**config.mk**
```make
export PLATFORM = ihp-sg13g2
export DESIGN_NAME = conv1_sequencer
export DESIGN_NICKNAME = d
export VERILOG_FILES = /design/src/rtl/conv1_pkg.sv /design/src/rtl/conv1_window_counter.sv /design/src/rtl/conv1_sequencer.sv
export SDC_FILE = /design/constraint.sdc
export NUM_CORES = 1
export LEC_CHECK = 0
export BUFFER_PORTS_ARGS = -buffer_cell sg13g2_buf_4
export CAP_MARGIN = 40
export CORE_MARGIN = 25
export CORE_UTILIZATION = 54
export DETAILED_ROUTE_END_ITERATION = 8
export PLACE_DENSITY_LB_ADDON = 0.3
export SYNTH_ARGS = -nofsm -noshare
export SYNTH_HDL_FRONTEND = slang
export SYNTH_SLANG_ARGS = --single-unit
```
**constraint.sdc**
```tcl
create_clock -name clk -period 1.3 [get_ports clk]
set_clock_uncertainty 0.05 [all_clocks]
set_input_delay 0 -clock clk [delete_from_list [all_inputs] [get_ports clk]]
set_output_delay 0 -clock clk [all_outputs]
set_load 0.005 [all_outputs]
```
**src/rtl/conv1_pkg.sv**
```systemverilog
// Shared geometry, address widths and sequencer state encoding for the
// first convolution stage.
package conv1_pkg;

  localparam int unsigned IMG_W  = 8;
  localparam int unsigned K      = 3;
  localparam int unsigned OUT_W  = IMG_W - K + 1;
  localparam int unsigned N_FILT = 3;
  localparam int unsigned N_POS  = OUT_W * OUT_W;

  localparam int unsigned RD_AW = 6;
  localparam int unsigned WR_AW = 8;

  typedef enum logic [2:0] {
    S_IDLE,
    S_LOAD,
    S_DRAIN,
    S_CONV,
    S_FLUSH,
    S_DONE
  } seq_state_t;

endpackage

```
**src/rtl/conv1_window_counter.sv**
```systemverilog
// Window origin / filter counters: column inner, row middle, filter outer.
// pos is the linear output position row*SIDE+col within one filter bank.
module conv1_window_counter
  import conv1_pkg::*;
#(
  parameter int unsigned SIDE  = OUT_W,
  parameter int unsigned NFILT = N_FILT,
  parameter int unsigned NPOS  = N_POS
) (
  input  logic       clk_i,
  input  logic       reset_i,
  input  logic       en_i,
  output logic [2:0] row_o,
  output logic [2:0] col_o,
  output logic [1:0] filt_o,
  output logic [5:0] pos_o,
  output logic       last_o
);

  logic [2:0] row_q, row_d;
  logic [2:0] col_q, col_d;
  logic [1:0] filt_q, filt_d;
  logic       col_wrap, row_wrap, filt_wrap;

  always_comb begin
    col_wrap  = (col_q == 3'(SIDE - 1));
    row_wrap  = (row_q == 3'(SIDE - 1));
    filt_wrap = (filt_q == 2'(NFILT - 1));
    col_d     = col_q;
    row_d     = row_q;
    filt_d    = filt_q;
    if (en_i) begin
      col_d = col_wrap ? '0 : col_q + 3'd1;
      if (col_wrap) begin
        row_d = row_wrap ? '0 : row_q + 3'd1;
        if (row_wrap) begin
          filt_d = filt_wrap ? '0 : filt_q + 2'd1;
        end
      end
    end
  end

  always_ff @(posedge clk_i) begin
    if (reset_i) begin
      row_q  <= '0;
      col_q  <= '0;
      filt_q <= '0;
    end else begin
      row_q  <= row_d;
      col_q  <= col_d;
      filt_q <= filt_d;
    end
  end

  assign row_o  = row_q;
  assign col_o  = col_q;
  assign filt_o = filt_q;
  assign pos_o  = 6'(row_q) * 6'(SIDE) + 6'(col_q);
  assign last_o = filt_wrap && (pos_o == 6'(NPOS - 1));

endmodule

```
**src/rtl/conv1_sequencer.sv**
```systemverilog
// Conv stage 1 control: loads the input tensor from BRAM A, then issues every
// 3x3 window for each filter and drives the delayed BRAM B write.
module conv1_sequencer
  import conv1_pkg::*;
#(
  parameter int unsigned IMG_W  = conv1_pkg::IMG_W,
  parameter int unsigned K      = conv1_pkg::K,
  parameter int unsigned N_FILT = conv1_pkg::N_FILT
) (
  input  logic             clk,
  input  logic             reset,
  input  logic             start,
  input  logic             stall,
  output logic             rd_en,
  output logic [RD_AW-1:0] rd_addr,
  output logic             ld_we,
  output logic [RD_AW-1:0] ld_addr,
  output logic [2:0]       win_row,
  output logic [2:0]       win_col,
  output logic [1:0]       filt_sel,
  output logic             wr_en,
  output logic [WR_AW-1:0] wr_addr,
  output logic             busy,
  output logic             done
);

  localparam int unsigned SIDE = IMG_W - K + 1;

  seq_state_t       state_q, state_d;
  logic [RD_AW-1:0] rd_q, rd_d;
  logic             ld_we_q;
  logic [RD_AW-1:0] ld_addr_q;
  logic             pend_q, pend_d;
  logic [WR_AW-1:0] wr_addr_q, wr_addr_d;
  logic             issue, last;
  logic [5:0]       pos;

  assign issue = (state_q == S_CONV) && !stall;

  conv1_window_counter #(
    .SIDE  (SIDE),
    .NFILT (N_FILT),
    .NPOS  (SIDE * SIDE)
  ) u_win (
    .clk_i   (clk),
    .reset_i (reset),
    .en_i    (issue),
    .row_o   (win_row),
    .col_o   (win_col),
    .filt_o  (filt_sel),
    .pos_o   (pos),
    .last_o  (last)
  );

  always_comb begin
    state_d = state_q;
    rd_d    = rd_q;
    unique case (state_q)
      S_IDLE:  if (start) state_d = S_LOAD;
      S_LOAD: begin
        rd_d = rd_q + 1'b1;
        if (rd_q == RD_AW'(IMG_W * IMG_W - 1)) state_d = S_DRAIN;
      end
      S_DRAIN: state_d = S_CONV;
      S_CONV:  if (issue && last) state_d = S_FLUSH;
      S_FLUSH: if (!stall) state_d = S_DONE;
      S_DONE:  state_d = S_IDLE;
      default: state_d = S_IDLE;
    endcase
  end

  // A stalled write stays parked in the pending register until stall drops.
  always_comb begin
    pend_d    = pend_q;
    wr_addr_d = wr_addr_q;
    if (!stall) begin
      pend_d    = (state_q == S_CONV);
      wr_addr_d = {filt_sel, pos};
    end
  end

  always_ff @(posedge clk) begin
    if (reset) begin
      state_q   <= S_IDLE;
      rd_q      <= '0;
      ld_we_q   <= 1'b0;
      ld_addr_q <= '0;
      pend_q    <= 1'b0;
      wr_addr_q <= '0;
    end else begin
      state_q   <= state_d;
      rd_q      <= rd_d;
      ld_we_q   <= rd_en;
      ld_addr_q <= rd_addr;
      pend_q    <= pend_d;
      wr_addr_q <= wr_addr_d;
    end
  end

  assign rd_en   = (state_q == S_LOAD);
  assign rd_addr = rd_q;
  assign ld_we   = ld_we_q;
  assign ld_addr = ld_addr_q;
  assign wr_en   = pend_q && !stall;
  assign wr_addr = wr_addr_q;
  assign busy    = (state_q == S_LOAD) || (state_q == S_DRAIN) ||
                   (state_q == S_CONV) || (state_q == S_FLUSH);
  assign done    = (state_q == S_DONE);

endmodule

```
; ---- Word level (Yosys, flattened, before mapping)
; Index checks and enable logic that the tools add are counted.
[totals]
reg_bits = 33
in_bits = 4
wordCells = 49
[op_classes]
addsub = 5
n_mul = 1
eq_ne = 14
mux = 8
n_reduce_logical = 12
[ops]
columns = op, count
row1 = 3-bit 2-to-1 mux, 6
row2 = 3-bit one-hot mux with 5 select lines, 1
row3 = "3-bit equality test, second input constant", 4
row4 = "6-bit equality test, second input constant", 2
row5 = "3-bit by 1-bit adder with 3-bit output, second input constant", 2
row6 = "6-bit by 1-bit adder with 6-bit output, second input constant", 1
row7 = 6-bit by 3-bit adder with 6-bit output, 1
row8 = "3-bit by 2-bit equality test with 1-bit output, second input constant", 2
row9 = "3-bit by 2-bit multiplier with 5-bit output, second input constant", 1
row10 = 1-bit logical AND, 4
row11 = "2-bit by 1-bit != test with 1-bit output, second input constant", 2
row12 = "2-bit != test, second input constant", 2
row13 = 4-bit AND reduction, 1
row14 = "3-bit by 1-bit equality test with 1-bit output, second input constant", 1
row15 = 3-bit logical NOT, 1
row16 = 1-bit logical OR, 3
row17 = 3-bit AND reduction, 1
row18 = "2-bit by 1-bit adder with 2-bit output, second input constant", 1
row19 = "2-bit equality test, second input constant", 1
row20 = 2-bit 2-to-1 mux, 1
row21 = 2-bit AND reduction, 1
row22 = 1-bit logical NOT, 1

; ---- Depth between registers and ports, before layout
; Gate-level depths: netlist of run 1.
[depth]
depth_word = 7
ltp_mapped = 6
mapped_depth_nobuf = 5

; ---- Hierarchy
; From an unflattened synthesis of run 1, not the netlist that was laid out.
[unflattened]
cells_unflattened = 183
area_unflattened_um2 = 3088.1
[by_module_without_submodules]
columns = mod, n_inst, cells_each, area_each_um2
row1 = conv1_sequencer, 1, 121, 2110.1
row2 = conv1_window_counter, 1, 62, 978.0

; ---- Worst setup path before layout of run 1
; No wires, ideal clock.
[synth_path]
kind = register to register
startpoint = register state_q[1]
endpoint = register u_win.filt_q[0] (netlist: u_win.filt_o[0])
setup_time_ns = 0.120
arrival_ns = 0.926
setup_slack_ns = 0.204
stages_incl_launch_ff = 6
path_buffers = 0
period_less_slack_ns = 1.096
path_cell_list = dfrbpq_1 -> nand3b_1 -> or4_1 -> nand2b_2 -> or3_1 -> a21oi_2
[synth_via]
elab_chain_len = 3
[synth_lines]
columns = item, line_no
row1 = start: declaration, conv1_sequencer.sv:29  ; seq_state_t state_q, state_d;
row2 = start signal: assignment, conv1_sequencer.sv:91  ; state_q <= state_d;
row3 = 3-bit by 2-bit equality test with 1-bit output, conv1_sequencer.sv:38  ; assign issue = (state_q == S_CONV) && !stall;
row4 = 1-bit logical AND, conv1_sequencer.sv:38
row5 = 3-bit AND reduction (no source line), --
row6 = end signal: assignment, conv1_window_counter.sv:51  ; filt_q <= filt_d;
row7 = end: declaration, conv1_window_counter.sv:22  ; logic [1:0] filt_q, filt_d;
; No other way between the ends.
; A chain may end at the register's enable or synchronous reset.

; ---- Worst setup path in the final report of run 1
[layout_path]
startpoint = register state_q[0]
endpoint = register u_win.filt_q[0] (netlist: u_win.filt_o[0])
; Same word-level chain as after synthesis.

==> results of run 1 <==
[metrics by stage]
stage          instances  hold slack [ns]  worst slack (ns)  area (um^2)
2_1_floorplan        203          0.08947            0.2041         3201
3_3_place_gp         240           0.1086            0.1421         3660
3_5_place_dp         240           0.1102            0.1089         3660
4_1_cts              257         0.002637           0.09196         3845
5_1_grt              257         0.007680           0.02208         3845
6_report             257         0.005355           0.08918         3845
[metal layers]
metal / vias to the layer above / part of all wire (%)
Metal5: - / 0
Metal4: 0 / 0.72
Metal3: 8 / 42
Metal2: 536 / 58
Metal1: 722 / -
[where the power goes]
part,internal (mW),switching (mW)
combinational,0.0358,0.0419
sequential,1.39,0.00897
clock,0.269,0.244
[state kept, by name, summed over array words and instances (netlist names)]
name,cells
wr_addr,8
u_win.row_o,3
ld_addr,6
pend_q,1
state_q,3
u_win.col_o,3
rd_addr,6
u_win.filt_o,2
ld_we,1
[final timing paths]
path | startpoint | end | slack (ns) | depth (start not counted)
hold reg to reg | wr_addr[5]$_SDFFE_PP0N_ | wr_addr[5]$_SDFFE_PP0N_ | 0.26 | 2
setup reg to reg | state_q[0]$_SDFFE_PP0P_ | u_win.filt_o[0]$_SDFFE_PP0P_ | 0.09 | 5
hold / removal | stall | wr_addr[0]$_SDFFE_PP0N_ | 0.005 | 3
setup / recovery | state_q[0]$_SDFFE_PP0P_ | u_win.filt_o[0]$_SDFFE_PP0P_ | 0.09 | 5
[cells in the final DEF, fill, tap and decap left out, types with 9 or more instances in the layout]
cell type and count:
nor2b_1 10, buf_4 45, nor2_1 22, a21oi_1 18, tiehi 33, buf_1 10, dfrbpq_1 33, nand2_1 15
inv_1 16, xnor2_1 9
[cell type report]
type                    instances  area [um^2]  share of cell area (%)
clock buffers                   9        130.6                   3.398
inverters                       9        48.99                   1.274
flip-flops and latches         33         1617                   42.05
multi-input cells             118         1150                   29.92
tie cells                      33        239.5                   6.229
clock inverters                 7        38.10                  0.9910
repair buffers                 48        620.5                   16.14
[worst reg2reg max path, stage delays in order (launching register included)]
cell	delay [ns]
dfrbpq_1	0.24
nand3b_1	0.19
or4_1	0.27
nand2b_2	0.14
or3_1	0.15
a21oi_2	0.06
[cell families after synthesis]
group,after synthesis,share of synthesized area [%]
buffers and inverters,19,6.540
DFF,33,54.46
muxes,2,1.223
xor gates and xnor gates,13,6.357
and+or+nand+nor,74,21.94
AOI/OAI and AO/OA,29,9.229
other,1,0.2445
[timing repair]
action | 4_1_cts | 5_1_grt
gates resized for setup | 0 | 0
setup buffers | 0 | 0
endpoints found under the hold margin | 6 | 0
hold buffers | 1 | 0
==> flow_metrics.tcl, run 1 <==
set metrics [dict create \
    metal2Wirelength_um 2957 \
    grt_start_max_net_pins 9 \
    timing.final.crit_share_pct 93.14 \
    grt_use_metal2_pct 12.63 \
    cp_max_fo 6 \
    grt_first_pass_wirelength_um 8150 \
    dieArea_um2 15410 \
    power_mw 1.990 \
    clock_latency_ns 0.22 \
    ctsHtreeMaxLevel 3 \
    start_util_pct 56.28 \
    clk_path_buf_depth 2 \
    routabilityCongestion 0.5158 \
    numCtsBuffers 9 \
    required_ns 1.35 \
    drive_gt1_share_pct 20.23 \
    dp_hpwl_um 4112 \
    fillers 266 \
    grt-busiest-layer "Metal2" \
    min_path_type "in2reg" \
    yosysSeqAreaShare_pct 54.46 \
    drt_wl_total_um 5134 \
    drv_fanout 0 \
    wl_metal3_um 2139 \
    crit_arrival_ns 1.26 \
    first_pass_iters 4 \
    status "finished clean" \
    avgRoutedWirePerCell_um 19.98 \
    grt_pass1_vias 1319 \
    cp_slowest_cell "or4_1" \
    io_pins 37 \
    start_kind "flip-flop" \
    yosys.area.top_type "dfrbpq_1" \
    via_count 1266 \
    synth_most_common_cell "dfrbpq_1" \
    syn_to_final_growth_pct 29.52 \
    metal4_usage_pct 0 \
    clockRootBuffer "buf_4" \
    critical-path-top-delay-family "simple AND/OR/NAND/NOR gates" \
    n_antenna_cell 0 \
    vdd_drop_max_mv 7.426 \
    grt_overflow_total 0 \
    synth.avg_cell_area_um2 17.36 \
    slowest_delay_ns 0.27 \
    fmax_ghz 0.8259 \
    maxSlewViolCount 0 \
    yosysUniqueCellTypes 30 \
    crit_chain "nand3b_1, or4_1, nand2b_2, or3_1, a21oi_2" \
    antenna_found_initial 0 \
    synthCells 171 \
    endpoint_kind "flip-flop" \
    synth_common_cells "dfrbpq_1 (33), nor2_1 (22), a21oi_1 (18)" \
    die_x_um 124.1 \
    rsz0062_at_grt "false" \
    grtUsageTotal_pct 4.768 \
    netlist_area_um2 2968 \
    fin_util_pct 72.89 \
    cts_tree "done" \
    tns_ns 0 \
    hold_violations 0 \
    clkSlewWorstSetupHoldPaths_ns 0.04 \
    clock_sinks 33 \
    viasPerCell 4.926 \
    path_class "reg2reg" \
    drcViolationCount 0 \
    critPathBufInv 0 \
    drtAntennaViolNets 0 \
    port-buffer-count 36 \
    num_tap_cells 0 \
    power_density_nw_per_um2 517.5 \
    synth.ff_latch_count 33 \
    synthTopCellsByArea "dfrbpq_1 (54%), a21oi_1 (5.5%), nor2_1 (5.4%), xnor2_1 (4.4%), nand2_1 (3.7%)" \
    relSlewSlack_pct 91.04 \
    wl_metal4_um 37 \
    core_um2 5274 \
    yosysTopAreaCellShare_pct 54.46 \
    yosysWarnings 1 \
    ys.flop_type "dfrbpq_1" \
    rows 19 \
    p_leak_nw 108.0 \
    dr.first_iter.drc_count 82 \
    grtUsagemetal3_pct 7.091 \
    nets 256 \
    worst_pin_slew_ns 0.2247 \
    die_h_um 124.1 \
    finalSetupViolCount 0 \
    maxCapViolations 0 \
    min_period_ns 1.211 \
]
Power figures use the tool's default switching activity.
==> run 2: changes to the inputs <==
BUFFER_PORTS_ARGS = default   (was -buffer_cell sg13g2_buf_4)
CORE_UTILIZATION = 60   (was 54)
DONT_BUFFER_PORTS = 1   (was default)
==> flow_metrics.tcl, run 2 (synthesized netlist as in run 1, its figures left out) <==
set metrics [dict create \
    wl_metal3_um 2274 \
    dieArea_um2 14480 \
    rr_endpoint "u_win.filt_o[0]$_SDFFE_PP0P_" \
    hold_violations 1 \
    dr.first_iter.drc_count 41 \
    rsz0062_at_grt "false" \
    endpoint_kind "flip-flop" \
    hp-start "stall" \
    r2r.worst_path.cells 5 \
    start_util_pct 62.68 \
    violations "negative hold slack" \
    worstHoldEndpoint "wr_en" \
    crit_path_start "stall" \
    min_path_cells 1 \
    finalSetupViolCount 0 \
    start_kind "input pin" \
    viasPerCell 5.339 \
    n_antenna_cell 0 \
    worst_pin_slew_ns 0.2662 \
    power_density_nw_per_um2 587.4 \
    num_tap_cells 0 \
    rr_startpoint "state_q[1]$_SDFFE_PP0P_" \
    antenna_found_initial 0 \
    grtUsageTotal_pct 5.131 \
    port-buffer-count 0 \
    power_mw 1.975 \
    maxCapViolations 0 \
    maxSlewViolCount 0 \
    min_path_type "in2out" \
    required_ns 1.34 \
    crit_arrival_ns 1.26 \
    core_um2 4736 \
    largest_reg_flops 8 \
    metal2Wirelength_um 2750 \
    status "complete, but fails checks" \
    numCtsBuffers 9 \
    finish.instance_area_um2 3362 \
    path_class "in2reg" \
    fmax_ghz 0.8237 \
    clk_path_buf_depth 2 \
    grt_overflow_total 0 \
    nets 223 \
    final_common_cell "tiehi" \
    cts_tree "done" \
    vdd_drop_max_mv 3.204 \
    grt_first_pass_wirelength_um 7776 \
    placed_cell_area_um2 3084 \
    clkSlewWorstSetupHoldPaths_ns 0.04 \
    r2r_setup_slack_ns 0.11 \
    clockRootBuffer "buf_4" \
    relSlewSlack_pct 89.38 \
    wl_metal4_um 161 \
    drive_gt1_share_pct 7.143 \
    final_cell_mix "tiehi (33), dfrbpq_1 (32), nor2_1 (22), a21oi_1 (18), inv_1 (16)" \
    via_count 1196 \
    p_leak_nw 97.35 \
    grt_pass1_vias 1154 \
    avgRoutedWirePerCell_um 23.17 \
    drcViolationCount 0 \
    io_pins 37 \
    routabilityCongestion 0.5162 \
    rows 18 \
    fin_util_pct 71.00 \
    postCtsSetupRepairBufs 0 \
    first_pass_iters 4 \
    drv_fanout 0 \
    drtAntennaViolNets 0 \
    die_h_um 120.3 \
    die_x_um 120.3 \
    min_period_ns 1.214 \
    cp_max_fo 8 \
    drt_wl_total_um 5190 \
    clock_sinks 33 \
    ctsHtreeMaxLevel 3 \
    clock_latency_ns 0.21 \
    tns_ns 0 \
    grt_start_max_net_pins 34 \
    fin_hold_ws_ns -0.007878 \
    dp_hpwl_um 3745 \
    timing.final.crit_share_pct 93.39 \
    syn_to_final_growth_pct 13.26 \
]
-- run 2: cell types whose count changed in the layout (fill, tap and decap cells not counted) --
cell           before  now
dlygate4sd3_1       1    3
buf_4              45    9
dfrbpq_2            0    1
buf_1              10   12
buf_2               1    0
dfrbpq_1           33   32
-- run 2: critical path, cell delays in order --
cell,delay (ns)
dlygate4sd3_1,0.39
buf_1,0.15
nand2b_1,0.16
or4_1,0.23
nand2b_2,0.13
or3_1,0.15
a21oi_2,0.06
-- run 2: metrics by stage --
stage | std cells | worst slack [ns]
finish | 224 | 0.08593
global route | 224 | 0.01409
CTS | 216 | 0.08178
detailed placement | 197 | 0.1061
global placement | 197 | 0.1530
floorplan | 203 | 0.2041
-- run 2: worst max path at each step --
stage                                         endpoint  slack, ns  cells past startpoint
final                     u_win.filt_o[0]$_SDFFE_PP0P_       0.09                      7
after global routing      u_win.filt_o[0]$_SDFFE_PP0P_       0.01                      5
after CTS                 u_win.filt_o[0]$_SDFFE_PP0P_       0.08                      6
after detailed placement       state_q[2]$_SDFFE_PP0P_       0.11                      5
after global placement         state_q[2]$_SDFFE_PP0P_       0.15                      5
after floorplan           u_win.filt_o[0]$_SDFFE_PP0P_       0.20                      5
-- run 2: where the power goes --
group / internal [mW] / switching [mW]
clock network: 0.269 / 0.247
logic: 0.0197 / 0.0383
registers: 1.39 / 0.0106
total: 1.68 / 0.296
-- run 2: layer usage --
| layer | share of wire (%) | track usage [%] |
|---|---|---|
| Metal2 | 53 | 13.04 |
| Metal4 | 3.1 | 0 |
| Metal3 | 44 | 8.069 |
| Metal5 | 0.077 | 0 |
-- run 2: timing repair --
action / 4_1_cts / 5_1_grt
endpoints found under the setup margin: 0 / 1
resized for setup: 0 / 1
hold buffers: 3 / 0
endpoints found under the hold margin: 33 / 0
-- run 2: cell type report --
cell class | instances | area [um^2]
clock buffers | 9 | 130.6
clock inverters | 7 | 38.10
fillers | 232 | 1374
inverters | 9 | 48.99
multi-input cells | 118 | 1150
flip-flops and latches | 33 | 1618
tie cells | 33 | 239.5
repair buffers | 15 | 136.1
==> run 3: changes to the inputs <==
SYNTH_HIERARCHICAL = 1   (was default)
==> flow_metrics.tcl, run 3 <==
set metrics [dict create \
    metal4_usage_pct 0 \
    die_h_um 121.7 \
    clock_power_share_pct 21.8 \
    synth.avg_cell_area_um2 16.87 \
    grt-busiest-layer "Metal2" \
    via_count 1310 \
    drt_wl_total_um 5258 \
    synth.ff_latch_count 33 \
    pwr-share-comb_pct 13.0 \
    fin_util_pct 72.94 \
    synth_common_cells "dfrbpq_1 (33), nor2_1 (21), a21oi_1 (18)" \
    nets 241 \
    min_period_ns 1.173 \
    fin_hold_ws_ns 0.01155 \
    drtAntennaViolNets 0 \
    endpoint_kind "flip-flop" \
    yosysUniqueCellTypes 27 \
    vdd_drop_max_mv 11.16 \
    grt_pass1_vias 1304 \
    netlist_area_um2 3088 \
    num_tap_cells 0 \
    p_leak_nw 99.34 \
    yosys.area.top_type "dfrbpq_1" \
    p_int_mw 1.868 \
    n_antenna_cell 0 \
    wl_metal3_um 2472 \
    relSlewSlack_pct 92.32 \
    synth_comb_area_leader "simple AND/OR/NAND/NOR gates" \
    synth_most_common_cell "dfrbpq_1" \
    grt_overflow_total 0 \
    fillers 210 \
    ctsHtreeMaxLevel 3 \
    maxSlewViolCount 0 \
    seq_area_um2 1617 \
    dr.first_iter.drc_count 48 \
    path_class "reg2reg" \
    final_cell_mix "dfrbpq_1 (33), tiehi (33), nor2_1 (21), buf_1 (19)" \
    start_util_pct 63.89 \
    drcViolationCount 0 \
    rows 18 \
    finish.instance_area_um2 3525 \
    dieArea_um2 14820 \
    timing.final.crit_share_pct 90.26 \
    first_pass_iters 4 \
    power_density_nw_per_um2 665.5 \
    crit_arrival_ns 1.22 \
    largest_reg_flops 8 \
    yosysWarnings 4 \
    clk_path_buf_depth 2 \
    viasPerCell 5.413 \
    metal2Wirelength_um 2721 \
    grtUsagemetal3_pct 8.110 \
    synthTopCellsByArea "dfrbpq_1 (52%), a21oi_1 (5.3%), xnor2_1 (5.2%), nor2_1 (4.9%), nand2_1 (3.8%)" \
    hold_violations 0 \
    io_pins 37 \
    syn_to_final_growth_pct 14.16 \
    dp_hpwl_um 3937 \
    multiInputGateArea_um2 1254 \
    grtUsageTotal_pct 5.021 \
    clockRootBuffer "buf_4" \
    grt_first_pass_wirelength_um 8064 \
    die_x_um 121.7 \
    yosysTopAreaCellShare_pct 52.35 \
    min_path_type "in2reg" \
    postCtsSetupRepairBufs 0 \
    cp_max_fo 8 \
    drv_fanout 0 \
    drive_gt1_share_pct 5.785 \
    core_um2 4834 \
    numCtsBuffers 9 \
    clock_sinks 33 \
    fmax_ghz 0.8522 \
    avgRoutedWirePerCell_um 21.73 \
    start_kind "flip-flop" \
    grt_use_metal2_pct 12.48 \
    finalSetupViolCount 0 \
    synth_xor_xnor_area_share_pct 5.640 \
    net-switching-power_mw 0.4785 \
    synthCells 183 \
    p_seq_share_pct 65.2 \
    antenna_found_initial 0 \
    yosysSeqAreaShare_pct 52.35 \
    swShare_pct 20.39 \
    required_ns 1.35 \
    clock_latency_ns 0.22 \
    port-buffer-count 0 \
    status "finished clean" \
    routabilityCongestion 0.5147 \
    tns_ns 0 \
    grt_start_max_net_pins 37 \
    ys.flop_type "dfrbpq_1" \
    wl_metal4_um 64 \
    synth-simple-area-share_pct 25.56 \
    synth_mux_area_share_pct 1.175 \
    maxCapViolations 0 \
    placed_cell_area_um2 3242 \
    clkSlewWorstSetupHoldPaths_ns 0.04 \
    worst_pin_slew_ns 0.1925 \
    cts_tree "done" \
    synth-compound-area-share_pct 8.226 \
    rsz0062_at_grt "false" \
]
[run 3: cell types whose count changed after synthesis, sizes merged, moves of 3 or more]
cell,delta
nor3,+6
xor2,-3
nor2b,-3
nand2b,+6
nor2,-3
[run 3: path summary, 6_finish.rpt]
| check | cells past startpoint | to | slack [ns] | startpoint |
|---|---|---|---|---|
| worst max-delay path | 5 | state_q[1]$_SDFFE_PP0P_ | 0.13 | state_q[2]$_SDFFE_PP0P_ |
| worst min-delay path | 4 | state_q[2]$_SDFFE_PP0P_ | 0.01 | start |
| worst max register to register | 5 | state_q[1]$_SDFFE_PP0P_ | 0.13 | state_q[2]$_SDFFE_PP0P_ |
| worst min register to register | 2 | wr_addr[0]$_SDFFE_PP0N_ | 0.27 | wr_addr[0]$_SDFFE_PP0N_ |
[run 3: cell type report]
type,instances,share of cell area [%]
Multi-Input combinational cell,127,35.56
Inverter,11,1.698
Sequential cell,33,45.86
Timing Repair Buffer,22,5.301
Clock inverter,7,1.081
Tie cell,33,6.794
Clock buffer,9,3.706
[run 3: metal layers]
layer	part of all wire (%)	vias to the layer above
Metal5	0	-
Metal4	1.2	0
Metal3	47	20
Metal2	52	578
Metal1	-	712
[run 3: power by group through the flow]
stage / registers (mW) / clock network, mW / logic, mW
after floorplan: 1.54 / 0 / 0.218
after global placement: 1.54 / 0 / 0.265
after detailed placement: 1.55 / 0 / 0.277
after CTS: 1.53 / 0.524 / 0.298
after global routing: 1.54 / 0.572 / 0.344
final: 1.53 / 0.512 / 0.305
[run 3: through the flow]
step / cells / worst slack (ns) / total power, mW
after detailed placement: 214 / 0.1666 / 1.827
after CTS: 233 / 0.1360 / 2.355
final: 242 / 0.1266 / 2.346
after floorplan: 214 / 0.1176 / 1.755
after global routing: 242 / 0.03864 / 2.454
after global placement: 214 / 0.1825 / 1.808
[run 3: what timing repair did]
item | in CTS | in global routing
hold buffers | 3 | 0
endpoints found under the hold margin | 33 | 0
resized for setup | 0 | 0
[run 3: critical path: stages (launching register included)]
cell and delay (ns):
dfrbpq_1 0.23, nand2b_2 0.13, buf_1 0.16, or2_1 0.16, o21ai_1 0.13, mux2_1 0.19
[run 3: logic make-up after synthesis]
kind of cell / Yosys count
AO/OA/AOI/OAI: 27
XOR/XNOR: 12
buffers and inverters: 21
flip-flops: 33
multiplexers: 2
other: 2
AND/OR/NAND/NOR: 86
